==> src/rtl/text_write_ctrl.sv <==
// Text-mode write controller: turns a byte stream into text-RAM cell writes,
// tracks the cursor, and handles LF/CR/BS/FF plus row clearing on wrap.
// Optional cursor blinking is enabled by defining CURSOR_BLINK_EN.
module text_write_ctrl #(
    parameter int unsigned COLS      = 70,
    parameter int unsigned ROWS      = 30,
    parameter int unsigned BLINK_DIV = 12500000
) (
    input  logic        clk,
    input  logic        reset_n,
    input  logic        ch_valid,
    input  logic [7:0]  ch_data,
    output logic        ch_ready,
    output logic [11:0] ram_addr,
    output logic [7:0]  ram_data,
    output logic        ram_wren,
    output logic [11:0] cursor_pos,
    output logic        cursor_vis
);

    localparam int unsigned AW    = 12;
    localparam int unsigned CELLS = COLS * ROWS;
    localparam int unsigned CW    = (COLS > 1) ? $clog2(COLS) : 1;
    localparam int unsigned RW    = (ROWS > 1) ? $clog2(ROWS) : 1;

    typedef enum logic [1:0] {
        S_IDLE,
        S_PUT,
        S_CLR_ROW,
        S_CLR_ALL
    } state_t;

    state_t          r_state;
    logic [7:0]      r_byte;
    logic [CW-1:0]   r_col;
    logic [RW-1:0]   r_row;
    logic [AW-1:0]   r_pos;
    logic            r_ready;
    logic [AW-1:0]   r_addr;
    logic [7:0]      r_data;
    logic            r_wren;
    logic [AW-1:0]   r_clr_addr;
    logic [AW-1:0]   r_clr_end;

    logic            w_xfer;
    logic            w_last_col;
    logic            w_last_row;
    logic            w_row_change;
    logic [AW-1:0]   w_row_base;
    logic [AW-1:0]   w_next_base;

    function automatic logic is_print(input logic [7:0] b);
        return (b >= 8'h20) && (b <= 8'h7E);
    endfunction

    // Handshake, cursor geometry and next-row base address
    assign w_xfer       = ch_valid && r_ready;
    assign w_last_col   = (r_col == CW'(COLS - 1));
    assign w_last_row   = (r_row == RW'(ROWS - 1));
    assign w_row_change = (is_print(r_byte) && w_last_col) || (r_byte == 8'h0A);
    assign w_row_base   = r_pos - AW'(r_col);
    assign w_next_base  = w_last_row ? '0 : (w_row_base + AW'(COLS));

    // Main controller FSM with registered RAM port, ready and cursor
    always_ff @(posedge clk) begin
        if (!reset_n) begin
            r_state    <= S_CLR_ALL;
            r_byte     <= '0;
            r_col      <= '0;
            r_row      <= '0;
            r_pos      <= '0;
            r_ready    <= 1'b0;
            r_addr     <= '0;
            r_data     <= '0;
            r_wren     <= 1'b0;
            r_clr_addr <= '0;
            r_clr_end  <= AW'(CELLS);
        end else begin
            case (r_state)
                S_IDLE: begin
                    r_wren <= 1'b0;
                    if (w_xfer) begin
                        r_byte  <= ch_data;
                        r_ready <= 1'b0;
                        r_data  <= 8'h00;
                        r_addr  <= r_pos;
                        if (ch_data == 8'h0C) begin
                            // Full clear starts writing address 0 right away
                            r_state    <= S_CLR_ALL;
                            r_wren     <= 1'b1;
                            r_addr     <= '0;
                            r_clr_addr <= AW'(1);
                            r_clr_end  <= AW'(CELLS);
                        end else begin
                            r_state <= S_PUT;
                            if (is_print(ch_data)) begin
                                r_wren <= 1'b1;
                                r_data <= ch_data;
                            end else if ((ch_data == 8'h08) &&
                                         ((r_col != '0) || (r_row != '0))) begin
                                // Backspace: the previous cell is always pos-1
                                r_wren <= 1'b1;
                                r_addr <= r_pos - AW'(1);
                                r_pos  <= r_pos - AW'(1);
                                if (r_col != '0) begin
                                    r_col <= r_col - 1'b1;
                                end else begin
                                    r_col <= CW'(COLS - 1);
                                    r_row <= r_row - 1'b1;
                                end
                            end
                        end
                    end
                end

                S_PUT: begin
                    r_wren <= 1'b0;
                    if (w_row_change) begin
                        // Move to the next row and clear it, first cell now
                        r_col      <= '0;
                        r_row      <= w_last_row ? '0 : (r_row + 1'b1);
                        r_pos      <= w_next_base;
                        r_addr     <= w_next_base;
                        r_data     <= 8'h00;
                        r_wren     <= 1'b1;
                        r_clr_addr <= w_next_base + AW'(1);
                        r_clr_end  <= w_next_base + AW'(COLS);
                        r_state    <= S_CLR_ROW;
                    end else begin
                        if (is_print(r_byte)) begin
                            r_col <= r_col + 1'b1;
                            r_pos <= r_pos + AW'(1);
                        end else if (r_byte == 8'h0D) begin
                            r_col <= '0;
                            r_pos <= w_row_base;
                        end
                        r_ready <= 1'b1;
                        r_state <= S_IDLE;
                    end
                end

                S_CLR_ROW, S_CLR_ALL: begin
                    if (r_clr_addr == r_clr_end) begin
                        r_wren  <= 1'b0;
                        r_ready <= 1'b1;
                        r_state <= S_IDLE;
                        if (r_state == S_CLR_ALL) begin
                            r_pos <= '0;
                            r_row <= '0;
                            r_col <= '0;
                        end
                    end else begin
                        r_wren     <= 1'b1;
                        r_addr     <= r_clr_addr;
                        r_data     <= 8'h00;
                        r_clr_addr <= r_clr_addr + AW'(1);
                    end
                end

                default: r_state <= S_IDLE;
            endcase
        end
    end

    assign ch_ready   = r_ready;
    assign ram_addr   = r_addr;
    assign ram_data   = r_data;
    assign ram_wren   = r_wren;
    assign cursor_pos = r_pos;

`ifdef CURSOR_BLINK_EN
    localparam int unsigned BW = (BLINK_DIV > 1) ? $clog2(BLINK_DIV) : 1;

    logic [BW-1:0] r_blink_cnt;
    logic          r_vis;
    logic [AW-1:0] r_last_pos;

    // Blink half-period counter, restarted visible on every cursor move
    always_ff @(posedge clk) begin
        if (!reset_n) begin
            r_blink_cnt <= '0;
            r_vis       <= 1'b1;
            r_last_pos  <= '0;
        end else if (r_pos != r_last_pos) begin
            r_last_pos  <= r_pos;
            r_blink_cnt <= '0;
            r_vis       <= 1'b1;
        end else if (r_blink_cnt == BW'(BLINK_DIV - 1)) begin
            r_blink_cnt <= '0;
            r_vis       <= ~r_vis;
        end else begin
            r_blink_cnt <= r_blink_cnt + 1'b1;
        end
    end

    assign cursor_vis = r_vis;
`else
    logic w_unused_blink;
    assign w_unused_blink = ^BLINK_DIV;
    assign cursor_vis     = 1'b1;
`endif

endmodule

==> config.mk <==
export PLATFORM = asap7
export DESIGN_NAME = text_write_ctrl
export DESIGN_NICKNAME = d
export VERILOG_FILES = /design/src/rtl/text_write_ctrl.sv
export SDC_FILE = /design/constraint.sdc
export NUM_CORES = 1
export LEC_CHECK = 0
export BUFFER_PORTS_ARGS = -buffer_cell BUFx2_ASAP7_75t_R
export CORE_MARGIN = 2.5
export CORE_UTILIZATION = 62
export CORNER = WC
export DETAILED_ROUTE_END_ITERATION = 7
export HOLD_SLACK_MARGIN = 12.0
export PLACE_DENSITY_LB_ADDON = 0.08
export SKIP_CTS_REPAIR_TIMING = 1
export SYNTH_ARGS = -nofsm -noshare
export SYNTH_HDL_FRONTEND = slang
export SYNTH_SLANG_ARGS = --single-unit
==> constraint.sdc <==
# times in ps, capacitances in fF
create_clock -name clk -period 1187 [get_ports clk]
set_clock_uncertainty 20 [all_clocks]
set_input_delay 237.4 -clock clk [delete_from_list [all_inputs] [get_ports clk]]
set_output_delay 237.4 -clock clk [all_outputs]
set_load 2 [all_outputs]
==> metrics.cfg, run 1 <==
[run_status]
status = finished, final reports clean

[route]
drc = 0
wl_per_cell_um = 2.37
wl_m3_mm = 1.08
m4WireLength_um = 193
drtIter0Drc = 282
vias_per_cell = 8.24
drt_first_pass_iters = 4
vias = 7152
postRouteAntennaNets = 0
wl_m2_um = 717
drt_wl_total_mm = 2.06

[timing]
rsz0062_at_grt = false
fin_crit_sh = 0.816
tightest_slew_ps = 221
hold_viol = 0
relSlewSlack = 0.310
layout_min_cycle_time_ps = 969
fmax_mhz = 1030
final-setup-viol-count = 0
whs_ps = 80.2
finalSetupTns_ps = 0
finalWorstSetupSlack_ps = 218
drv_slew = 0

[final_layout]
stdcell_area_um2 = 94.9
final_util = 0.654
multi_input_area_um2 = 60.4
drive_above_1_share = 0.373
nets = 788
n_fill_cell = 814
n_antenna_cell = 0
area.growth.synth_to_final_pct = 1.74
register_area_um2 = 23.0

[synthesis]
synthArstFlopShare = 0
synth_seq_area_share = 0.247
synthCells = 793
synth_seq_cells = 79
synthTopCellsByArea = DFFHQNx1 25%, XNOR2x2 6.9%, AND2x2 5.1%, OA21x2 4.9%, BUFx2 4.8%
synth_top_area_cell = DFFHQNx1
yosys_most_used_dff = DFFHQNx1
synth_top_area_frac = 0.247
syn_area_per_cell_um2 = 0.118
synth_fp_nets = 805
synth_warnings = 1
syn-cell-area_um2 = 93.3
yosysUniqueCellTypes = 47

[pwr]
p_leak_nw = 1450
power_density_nw_per_um2 = 1110
vdd.ir_drop.worst_v = 0.000506

[cts]
cts_max_level = 3
cts_buffers = 9
cts_buffer_depth = 2
root_buffer = BUFx4
cts.sinks = 79
clk_pin_slew_ps = 41
cts_tree = done
insertion_delay_ps = 96

[worst_hold_path]
worstHoldStart = ch_ready$_SDFFE_PN0P_
holdCritPathClass = reg2reg
min_to = ch_ready$_SDFFE_PN0P_
min_path_cells = 2

[global_routing]
track_usage = 0.0806
grt_pass1_wl_mm = 3.19
grt_max_degree = 45
grt_pass1_vias = 6403
overflow = 0

[worst_setup_path]
critical_path_class = reg2reg
start_kind = register
critPathCaptureType = register
critical_path_arrival_ps = 1043
crit_required_ps = 1260
rrSetupSlack_ps = 218
startpoint = r_col[0]$_SDFFE_PN0P_
critical_path.max_fanout = 12
r2r_start = r_col[0]$_SDFFE_PN0P_
reg2reg_depth = 14
rr_endpoint = r_clr_addr[11]$_SDFFE_PN0P_

[placement]
dp.final_hpwl_mm = 1.56
dp_worst_setup_slack_ps = 227
io_buffer_count = 43
placed_area_um2 = 93.2
gp_congestion = 0.575

[job]
cap_viol_max_count = 0

[floorplanning]
ios = 46
die_h_um = 17.3
rows = 44
start_util = 0.643
dieArea_um2 = 298
core_area_um2 = 145
die_w_um = 17.3

==> how the worst max path moves through the flow <==
stage | to | slack, ps | cells past startpoint
5_1_grt | r_clr_addr[11]$_SDFFE_PN0P_ | 191 | 14
2_1_floorplan | ram_addr[10]$_SDFFE_PN0P_ | 280 | 13
4_1_cts | r_clr_addr[11]$_SDFFE_PN0P_ | 222 | 14
6_report | r_clr_addr[11]$_SDFFE_PN0P_ | 218 | 14
3_3_place_gp | ram_addr[10]$_SDFFE_PN0P_ | 236 | 13
3_5_place_dp | r_clr_addr[11]$_SDFFE_PN0P_ | 227 | 14
==> sequential cells by signal, indices dropped and copies added (netlist names) <==
signal,cells
r_clr_end,12
r_clr_addr,12
cursor_pos,12
r_state,2
r_byte,8
r_row,5
ch_ready,1
ram_data,7
ram_addr,12
r_col,7
ram_wren,1
==> cell type report <==
cell class / count / area share
Multi-Input combinational cell: 554 / 0.636
Tap cell: 88 / 0.0270
Clock buffer: 9 / 0.00968
Timing Repair Buffer: 47 / 0.0363
Clock inverter: 6 / 0.00799
Tie cell: 2 / 0.000922
Inverter: 83 / 0.0389
Sequential cell: 79 / 0.243
==> where the power goes <==
group | switching, W | internal [W]
Sequential | 0.000000204 | 0.0000619
Combinational | 0.00000260 | 0.00000193
Clock | 0.0000238 | 0.0000130
==> through the flow <==
step           power (W)  instances
3_3_place_gp   0.0000706        853
3_5_place_dp   0.0000707        853
5_1_grt         0.000107        868
2_1_floorplan  0.0000698        793
6_report        0.000105        868
4_1_cts         0.000105        868
==> cell families (layout without fill, tap and decap cells) <==
family / count (synthesis) / after routing / share of synthesized area
adder cells (fa/ha/maj): 3 / 3 / 0.00500
AND/OR/NAND/NOR: 272 / 272 / 0.265
XOR/XNOR: 64 / 64 / 0.110
buffers and inverters: 158 / 145 / 0.105
other: 2 / 2 / 0.000938
AO/OA/AOI/OAI: 215 / 215 / 0.267
flip-flops: 79 / 79 / 0.247
==> worst max-delay path: stages (launching register included) <==
cell,delay [ps]
DFFHQNx1,137
INVx1,69
NAND2x1,40
FAx1,134
INVx1,53
OR2x2,51
OA211x2,46
AND3x2,54
XNOR2x2,67
OAI22x1,27
AND5x1,71
NAND2x1,35
OR4x1,76
XNOR2x1,37
AO32x1,46
==> cells in the mapped netlist, types with 3 or more instances <==
library cell,n
AO21x1,44
OR2x2,15
AO32x1,19
OAI21x1,17
AND3x1,46
INVx2,4
NAND2x1,49
AO22x1,8
OA21x2,45
INVx1,79
OA22x2,4
BUFx3,7
DFFHQNx1,79
BUFx6f,3
OA211x2,32
OR3x1,29
XOR2x2,22
XNOR2x2,40
AND5x1,6
AOI211x1,3
AOI21x1,8
BUFx2,62
AND2x2,54
OR4x1,7
AO221x1,10
OAI22x1,10
NOR2x1,41
AOI221x1,3
OR5x1,5
AND4x1,13
AOI22x1,6
==> layout by cell type, fill, tap and decap left out, drive strengths merged, types with 8 or more instances in the layout <==
cell type | synthesis | routed
AO22 | 8 | 8
AND2 | 54 | 54
OAI22 | 10 | 10
BUF | 75 | 56
AO21 | 45 | 45
XOR2 | 22 | 22
AOI21 | 8 | 8
AND4 | 15 | 15
NOR2 | 41 | 41
DFFHQN | 79 | 79
OAI21 | 17 | 17
XNOR2 | 42 | 42
OA211 | 32 | 32
AO221 | 10 | 10
OA21 | 45 | 45
AO32 | 19 | 19
INV | 83 | 88
OR2 | 17 | 17
AND3 | 47 | 47
NAND2 | 49 | 49
OR3 | 29 | 29
==> layer usage <==
metal	share of wire	up-vias	global-route usage
M7	0	-	0
M4	0.094	71	0.0163
M3	0.53	458	0.177
M5	0.031	0	0.0213
M2	0.35	3932	0.171
M1	-	2691	-
M6	0	0	0
Note: power is estimated with default switching activity, not from simulation.
==> run 2: changes to the inputs <==
--- a/config.mk
+++ b/config.mk
@@ -7,7 +7,7 @@
 export LEC_CHECK = 0
 export BUFFER_PORTS_ARGS = -buffer_cell BUFx2_ASAP7_75t_R
 export CORE_MARGIN = 2.5
-export CORE_UTILIZATION = 62
+export CORE_UTILIZATION = 56
 export CORNER = WC
 export DETAILED_ROUTE_END_ITERATION = 7
 export HOLD_SLACK_MARGIN = 12.0
==> constraint.sdc (replaced) <==
# times in ps, capacitances in fF
create_clock -name clk -period 810 [get_ports clk]
set_clock_uncertainty 20 [all_clocks]
set_input_delay 162 -clock clk [delete_from_list [all_inputs] [get_ports clk]]
set_output_delay 162 -clock clk [all_outputs]
set_load 2 [all_outputs]
==> run 2 against run 1 <==
Effect of this change:
- sequential power increased by 46%
- worst setup slack got worse by 210 ps
- critical path depth increased by 2
- design area increased by 4.9%
- final cell count increased by 5.8%
- largest power group unchanged
==> metrics.cfg, run 2 (synthesized netlist as in run 1, its figures left out) <==
[timing]
fin_crit_sh = 0.986  ; was 0.816
whs_ps = 77.2  ; was 80.2 ps
drv_slew = 0  ; unchanged
tightest_slew_ps = 223  ; was 221 ps
layout_min_cycle_time_ps = 799  ; was 969 ps
finalSetupTns_ps = 0  ; unchanged
relSlewSlack = 0.302  ; was 0.310
hold_viol = 0  ; unchanged
final-setup-viol-count = 0  ; unchanged
fmax_mhz = 1250  ; was 1030 MHz

[final_layout]
n_antenna_cell = 0  ; unchanged
drive_above_1_share = 0.411  ; was 0.373
layout_common_cells = 88 x BUFx2, 79 x DFFHQNx1, 77 x INVx1, 54 x AND2x2, 48 x NAND2x1  ; was 79 x INVx1, 79 x DFFHQNx1, 54 x AND2x2, 49 x NAND2x1
nets = 831  ; was 788
n_fill_cell = 902  ; was 814
final_common_cell = BUFx2
area.growth.synth_to_final_pct = 6.68  ; was 1.74%

[floorplanning]
core_area_um2 = 163  ; was 145 um2
die_w_um = 17.9  ; was 17.3 um
die_h_um = 17.9  ; was 17.3 um
rows = 47  ; was 44
ios = 46  ; unchanged
dieArea_um2 = 321  ; was 298 um2
start_util = 0.572  ; was 0.643

[route]
drtIter0Drc = 207  ; was 282
drt_wl_total_mm = 2.16  ; was 2.06 mm
postRouteAntennaNets = 0  ; unchanged
vias_per_cell = 7.83  ; was 8.24
drc = 0  ; unchanged
vias = 7184  ; was 7,152
drt_first_pass_iters = 4  ; unchanged
wl_per_cell_um = 2.35  ; was 2.37 um

[placement]
gp_congestion = 0.588  ; was 0.575
dp.final_hpwl_mm = 1.66  ; was 1.56 mm
io_buffer_count = 43  ; unchanged

[worst_hold_path]
holdCritPathClass = reg2reg  ; unchanged

[cts]
cts_max_level = 3  ; unchanged
insertion_delay_ps = 100  ; was 96 ps
cts_tree = done  ; unchanged
clk_pin_slew_ps = 42  ; was 41 ps
cts.sinks = 79  ; unchanged
cts_buffers = 9  ; unchanged
root_buffer = BUFx4  ; unchanged
cts_buffer_depth = 2  ; unchanged

[pwr]
vdd.ir_drop.worst_v = 0.00124  ; was 0.000506 V
p_leak_nw = 1550  ; was 1450 nW
power_density_nw_per_um2 = 1780  ; was 1110 nW/um2

[global_routing]
grt_use_m3 = 0.173  ; was 0.177
track_usage = 0.0801  ; was 0.0806
grt_pass1_vias = 6485  ; was 6,403
grt_pass1_wl_mm = 3.32  ; was 3.19 mm
busiest_layer = M3  ; unchanged
overflow = 0  ; unchanged
grt_max_degree = 35  ; was 45
gr-usage-m2 = 0.172  ; was 0.171
use_m4 = 0.0234  ; was 0.0163

[worst_setup_path]
critPathCaptureType = register  ; unchanged
critical_path_arrival_ps = 876  ; was 1043 ps
max_stage_delay_ps = 92  ; was 137 ps
crit_top_cell = XNOR2x1
cp_top_family = compound AO/OA/AOI/OAI gates  ; was simple AND/OR/NAND/NOR gates
crit_required_ps = 887  ; was 1260 ps
start_kind = register  ; unchanged
critical_path.max_fanout = 5  ; was 12
crit_buf_inv = 2  ; unchanged
critical_path.cell_chain = INVx2 > NAND2x1 > FAx1 > BUFx3 > XNOR2x1 > XNOR2x2 > OR2x2 > OA211x2 > AND3x2 > AO21x2 > XOR2x2 > AO22x1 > NAND2x2 > OR4x1 > XNOR2x1 > AO32x1  ; was INVx1 > NAND2x1 > FAx1 > INVx1 > OR2x2 > OA211x2 > AND3x2 > XNOR2x2 > OAI22x1 > AND5x1 > NAND2x1 > OR4x1 > XNOR2x1 > AO32x1
critical_path_class = reg2reg  ; unchanged
cp_slowest_cell = DFFHQNx1  ; unchanged

[run_status]
status = finished, final reports clean  ; unchanged

[job]
cap_viol_max_count = 0  ; unchanged

[run 2: power by group]
| group | switching [W] | internal (W) |
|---|---|---|
| clock | 0.0000378 | 0.0000397 |
| sequential | 0.000000308 | 0.0000906 |
| combinational | 0.00000403 | 0.00000319 |
[run 2: worst reg2reg max path, delay by kind of cell, from the launching register on]
kind / cells / stage delay [ps]
AOI/OAI and AO/OA: 4 / 206
adders and majority gates: 1 / 32
DFF: 1 / 92
buffers and inverters: 2 / 64
and+or+nand+nor: 5 / 196
xor gates and xnor gates: 4 / 189
[run 2: stage by stage]
stage / cell area [um2] / power [W] / utilization / setup slack (ps) / std cells
6_report: 99.5 / 0.000177 / 0.610 / 11.1 / 918
4_1_cts: 99.3 / 0.000178 / 0.609 / -2.92 / 917
3_3_place_gp: 96.6 / 0.000103 / 0.592 / 13.5 / 901
3_5_place_dp: 96.6 / 0.000104 / 0.592 / 2.97 / 901
2_1_floorplan: 93.4 / 0.000102 / - / -38.6 / 793
5_1_grt: 99.5 / 0.000181 / 0.610 / -2.60 / 918
[run 2: layout make-up]
cell class | instances | area (um2) | area share
Multi-Input combinational cell | 554 | 60.6 | 0.609
Tie cell | 2 | 0.0875 | 0.000879
Clock inverter | 4 | 0.831 | 0.00835
Tap cell | 94 | 2.74 | 0.0276
Sequential cell | 79 | 23.0 | 0.232
Inverter | 83 | 3.73 | 0.0375
Timing Repair Buffer | 90 | 6.59 | 0.0662
Clock buffer | 12 | 1.91 | 0.0192
[run 2: worst paths after layout]
| path | slack, ps | start | end | depth (start not counted) |
|---|---|---|---|---|
| setup / recovery | 11 | r_col[0]$_SDFFE_PN0P_ | r_clr_addr[11]$_SDFFE_PN0P_ | 16 |
| hold / removal | 77 | ch_ready$_SDFFE_PN0P_ | ch_ready$_SDFFE_PN0P_ | 2 |
| setup reg to reg | 11 | r_col[0]$_SDFFE_PN0P_ | r_clr_addr[11]$_SDFFE_PN0P_ | 16 |
| hold reg to reg | 77 | ch_ready$_SDFFE_PN0P_ | ch_ready$_SDFFE_PN0P_ | 2 |
[run 2: routing by layer]
layer	share of wire	up-vias	wire length, um
M1	-	2778	-
M2	0.35	3904	763
M3	0.53	449	1140
M4	0.097	53	210
M5	0.019	0	40
M6	0	0	0
M7	0	-	0
==> run 3: changes to the inputs <==
--- a/config.mk
+++ b/config.mk
@@ -6,13 +6,15 @@
 export NUM_CORES = 1
 export LEC_CHECK = 0
 export BUFFER_PORTS_ARGS = -buffer_cell BUFx2_ASAP7_75t_R
+export CAP_MARGIN = 20
 export CORE_MARGIN = 2.5
-export CORE_UTILIZATION = 56
+export CORE_UTILIZATION = 42
 export CORNER = WC
 export DETAILED_ROUTE_END_ITERATION = 7
 export HOLD_SLACK_MARGIN = 12.0
 export PLACE_DENSITY_LB_ADDON = 0.08
 export SKIP_CTS_REPAIR_TIMING = 1
+export SLEW_MARGIN = 20
 export SYNTH_ARGS = -nofsm -noshare
 export SYNTH_HDL_FRONTEND = slang
 export SYNTH_SLANG_ARGS = --single-unit
==> run 3 against run 2 <==
Effect of this change:
- combinational power down 1%
- highest routed layer unchanged
- routed wire length up 7.2%
- clock power down 11%
- register-to-register slack better by 9 ps
==> metrics.cfg, run 3 (synthesized netlist as in run 1, its figures left out) <==
[run_status]
status = finished, final reports clean  ; unchanged

[pwr]
power_density_nw_per_um2 = 1690  ; was 1780 nW/um2
vdd.ir_drop.worst_v = 0.000687  ; was 0.00124 V
p_leak_nw = 1540  ; was 1550 nW

[final_layout]
register_area_um2 = 23.0  ; unchanged
n_fill_cell = 1196  ; was 902
nets = 830  ; was 831
area.growth.synth_to_final_pct = 6.72  ; was 6.68%
layout_common_cells = 86 x BUFx2, 79 x DFFHQNx1, 77 x INVx1, 54 x AND2x2, 49 x NAND2x1  ; was 88 x BUFx2, 79 x DFFHQNx1, 77 x INVx1, 54 x AND2x2, 48 x NAND2x1
multi_input_area_um2 = 60.5  ; was 60.6 um2
final_common_cell = BUFx2  ; unchanged
drive_above_1_share = 0.409  ; was 0.411
final_util = 0.460  ; was 0.610
n_antenna_cell = 0  ; unchanged

[global_routing]
track_usage = 0.0697  ; was 0.0801
gr-usage-m2 = 0.150  ; was 0.172
grt_pass1_vias = 6600  ; was 6,485
busiest_layer = M3  ; unchanged
use_m4 = 0.0142  ; was 0.0234
grt_pass1_wl_mm = 3.51  ; was 3.32 mm
overflow = 0  ; unchanged
grt_use_m3 = 0.152  ; was 0.173
grt_max_degree = 73  ; was 35

[cts]
cts_buffers = 9  ; unchanged
cts.sinks = 79  ; unchanged
cts_buffer_depth = 2  ; unchanged
clk_pin_slew_ps = 44  ; was 42 ps
cts_max_level = 3  ; unchanged
cts_tree = done  ; unchanged
root_buffer = BUFx4  ; unchanged
insertion_delay_ps = 98  ; was 100 ps

[placement]
dp.final_hpwl_mm = 1.79  ; was 1.66 mm
gp_congestion = 0.559  ; was 0.588
io_buffer_count = 43  ; unchanged

[route]
vias = 7211  ; was 7,184
drc = 0  ; unchanged
wl_per_cell_um = 2.48  ; was 2.35 um
drt_first_pass_iters = 4  ; unchanged
vias_per_cell = 7.75  ; was 7.83
postRouteAntennaNets = 0  ; unchanged
drt_wl_total_mm = 2.31  ; was 2.16 mm
drtIter0Drc = 183  ; was 207

[worst_setup_path]
critical_path_arrival_ps = 867  ; was 876 ps
start_kind = register  ; unchanged
cp_slowest_cell = DFFHQNx1  ; unchanged
critical_path.cell_chain = INVx2 > NAND2x1 > FAx1 > BUFx3 > XNOR2x1 > XNOR2x2 > OR2x2 > OA211x2 > AND3x2 > AO21x2 > XOR2x2 > AO22x1 > NAND2x1 > OR4x1 > XNOR2x1 > AO32x1  ; was INVx2 > NAND2x1 > FAx1 > BUFx3 > XNOR2x1 > XNOR2x2 > OR2x2 > OA211x2 > AND3x2 > AO21x2 > XOR2x2 > AO22x1 > NAND2x2 > OR4x1 > XNOR2x1 > AO32x1
critical_path_class = reg2reg  ; unchanged
crit_required_ps = 887  ; about the same
critical_path.max_fanout = 5  ; unchanged
critPathCaptureType = register  ; unchanged
max_stage_delay_ps = 93  ; was 92 ps

[timing]
fin_crit_sh = 0.975  ; was 0.986
final-setup-viol-count = 0  ; unchanged
drv_slew = 0  ; unchanged
fmax_mhz = 1270  ; was 1250 MHz
relSlewSlack = 0.287  ; was 0.302
layout_min_cycle_time_ps = 790  ; was 799 ps
hold_viol = 0  ; unchanged
tightest_slew_ps = 228  ; was 223 ps
whs_ps = 80.7  ; was 77.2 ps
rsz0062_at_grt = false

[floorplanning]
dieArea_um2 = 396  ; was 321 um2
ios = 46  ; unchanged
die_w_um = 19.9  ; was 17.9 um
rows = 54  ; was 47
start_util = 0.431  ; was 0.572
die_h_um = 19.9  ; was 17.9 um
core_area_um2 = 217  ; was 163 um2

[job]
cap_viol_max_count = 0  ; unchanged

[worst_hold_path]
holdCritPathClass = reg2reg  ; unchanged

-- run 3: path summary, 6_finish.rpt --
kind	cells after the start	start	slack (ps)	endpoint
worst max-delay path	16	r_col[0]$_SDFFE_PN0P_	20	r_clr_addr[11]$_SDFFE_PN0P_
worst max register to register	16	r_col[0]$_SDFFE_PN0P_	20	r_clr_addr[11]$_SDFFE_PN0P_
worst min-delay path	2	r_clr_end[2]$_SDFFE_PN1P_	81	r_clr_end[2]$_SDFFE_PN1P_
worst min register to register	2	r_clr_end[2]$_SDFFE_PN1P_	81	r_clr_end[2]$_SDFFE_PN1P_
-- run 3: through the flow --
| step | setup slack, ps | TNS [ps] | total power, W | instances | area, um2 |
|---|---|---|---|---|---|
| after detailed placement | 7.25 | 0 | 0.000104 | 914 | 97.0 |
| final | 20.3 | 0 | 0.000168 | 931 | 99.5 |
| after global placement | 12.8 | 0 | 0.000104 | 914 | 97.0 |
| after floorplan | -38.6 | -56.5 | 0.000102 | 793 | 93.4 |
| after CTS | 2.51 | 0 | 0.000169 | 930 | 99.4 |
| after global routing | 2.20 | 0 | 0.000173 | 931 | 99.5 |
-- run 3: report_power, final --
part | internal [W] | total [W] | switching (W)
Sequential | 0.0000906 | 0.0000911 | 0.000000319
Clock | 0.0000307 | 0.0000688 | 0.0000381
Combinational | 0.00000317 | 0.00000841 | 0.00000394
Total | 0.000124 | 0.000168 | 0.0000424
-- run 3: routing by layer --
| metal | wire length (um) | vias to the layer above |
|---|---|---|
| M6 | 0 | 0 |
| M5 | 60 | 0 |
| M4 | 145 | 56 |
| M1 | - | 2775 |
| M2 | 897 | 4034 |
| M3 | 1210 | 346 |
| M7 | 0 | - |
-- run 3: layout make-up --
cell class,count,area share
multi-input combinational,554,0.608
tap,108,0.0316
tie,2,0.000879
timing repair buffer,89,0.0662
clock inverter,5,0.00967
clock buffer,11,0.0148
sequential,79,0.231
inverter,83,0.0375
-- run 3: critical path, delay by kind of cell, from the launching register on --
family,cells,cell delay [ps]
xor+xnor,4,188
compound gates,4,192
simple gates,5,199
flops,1,93
fa+ha+maj,1,32
buf+inv,2,64
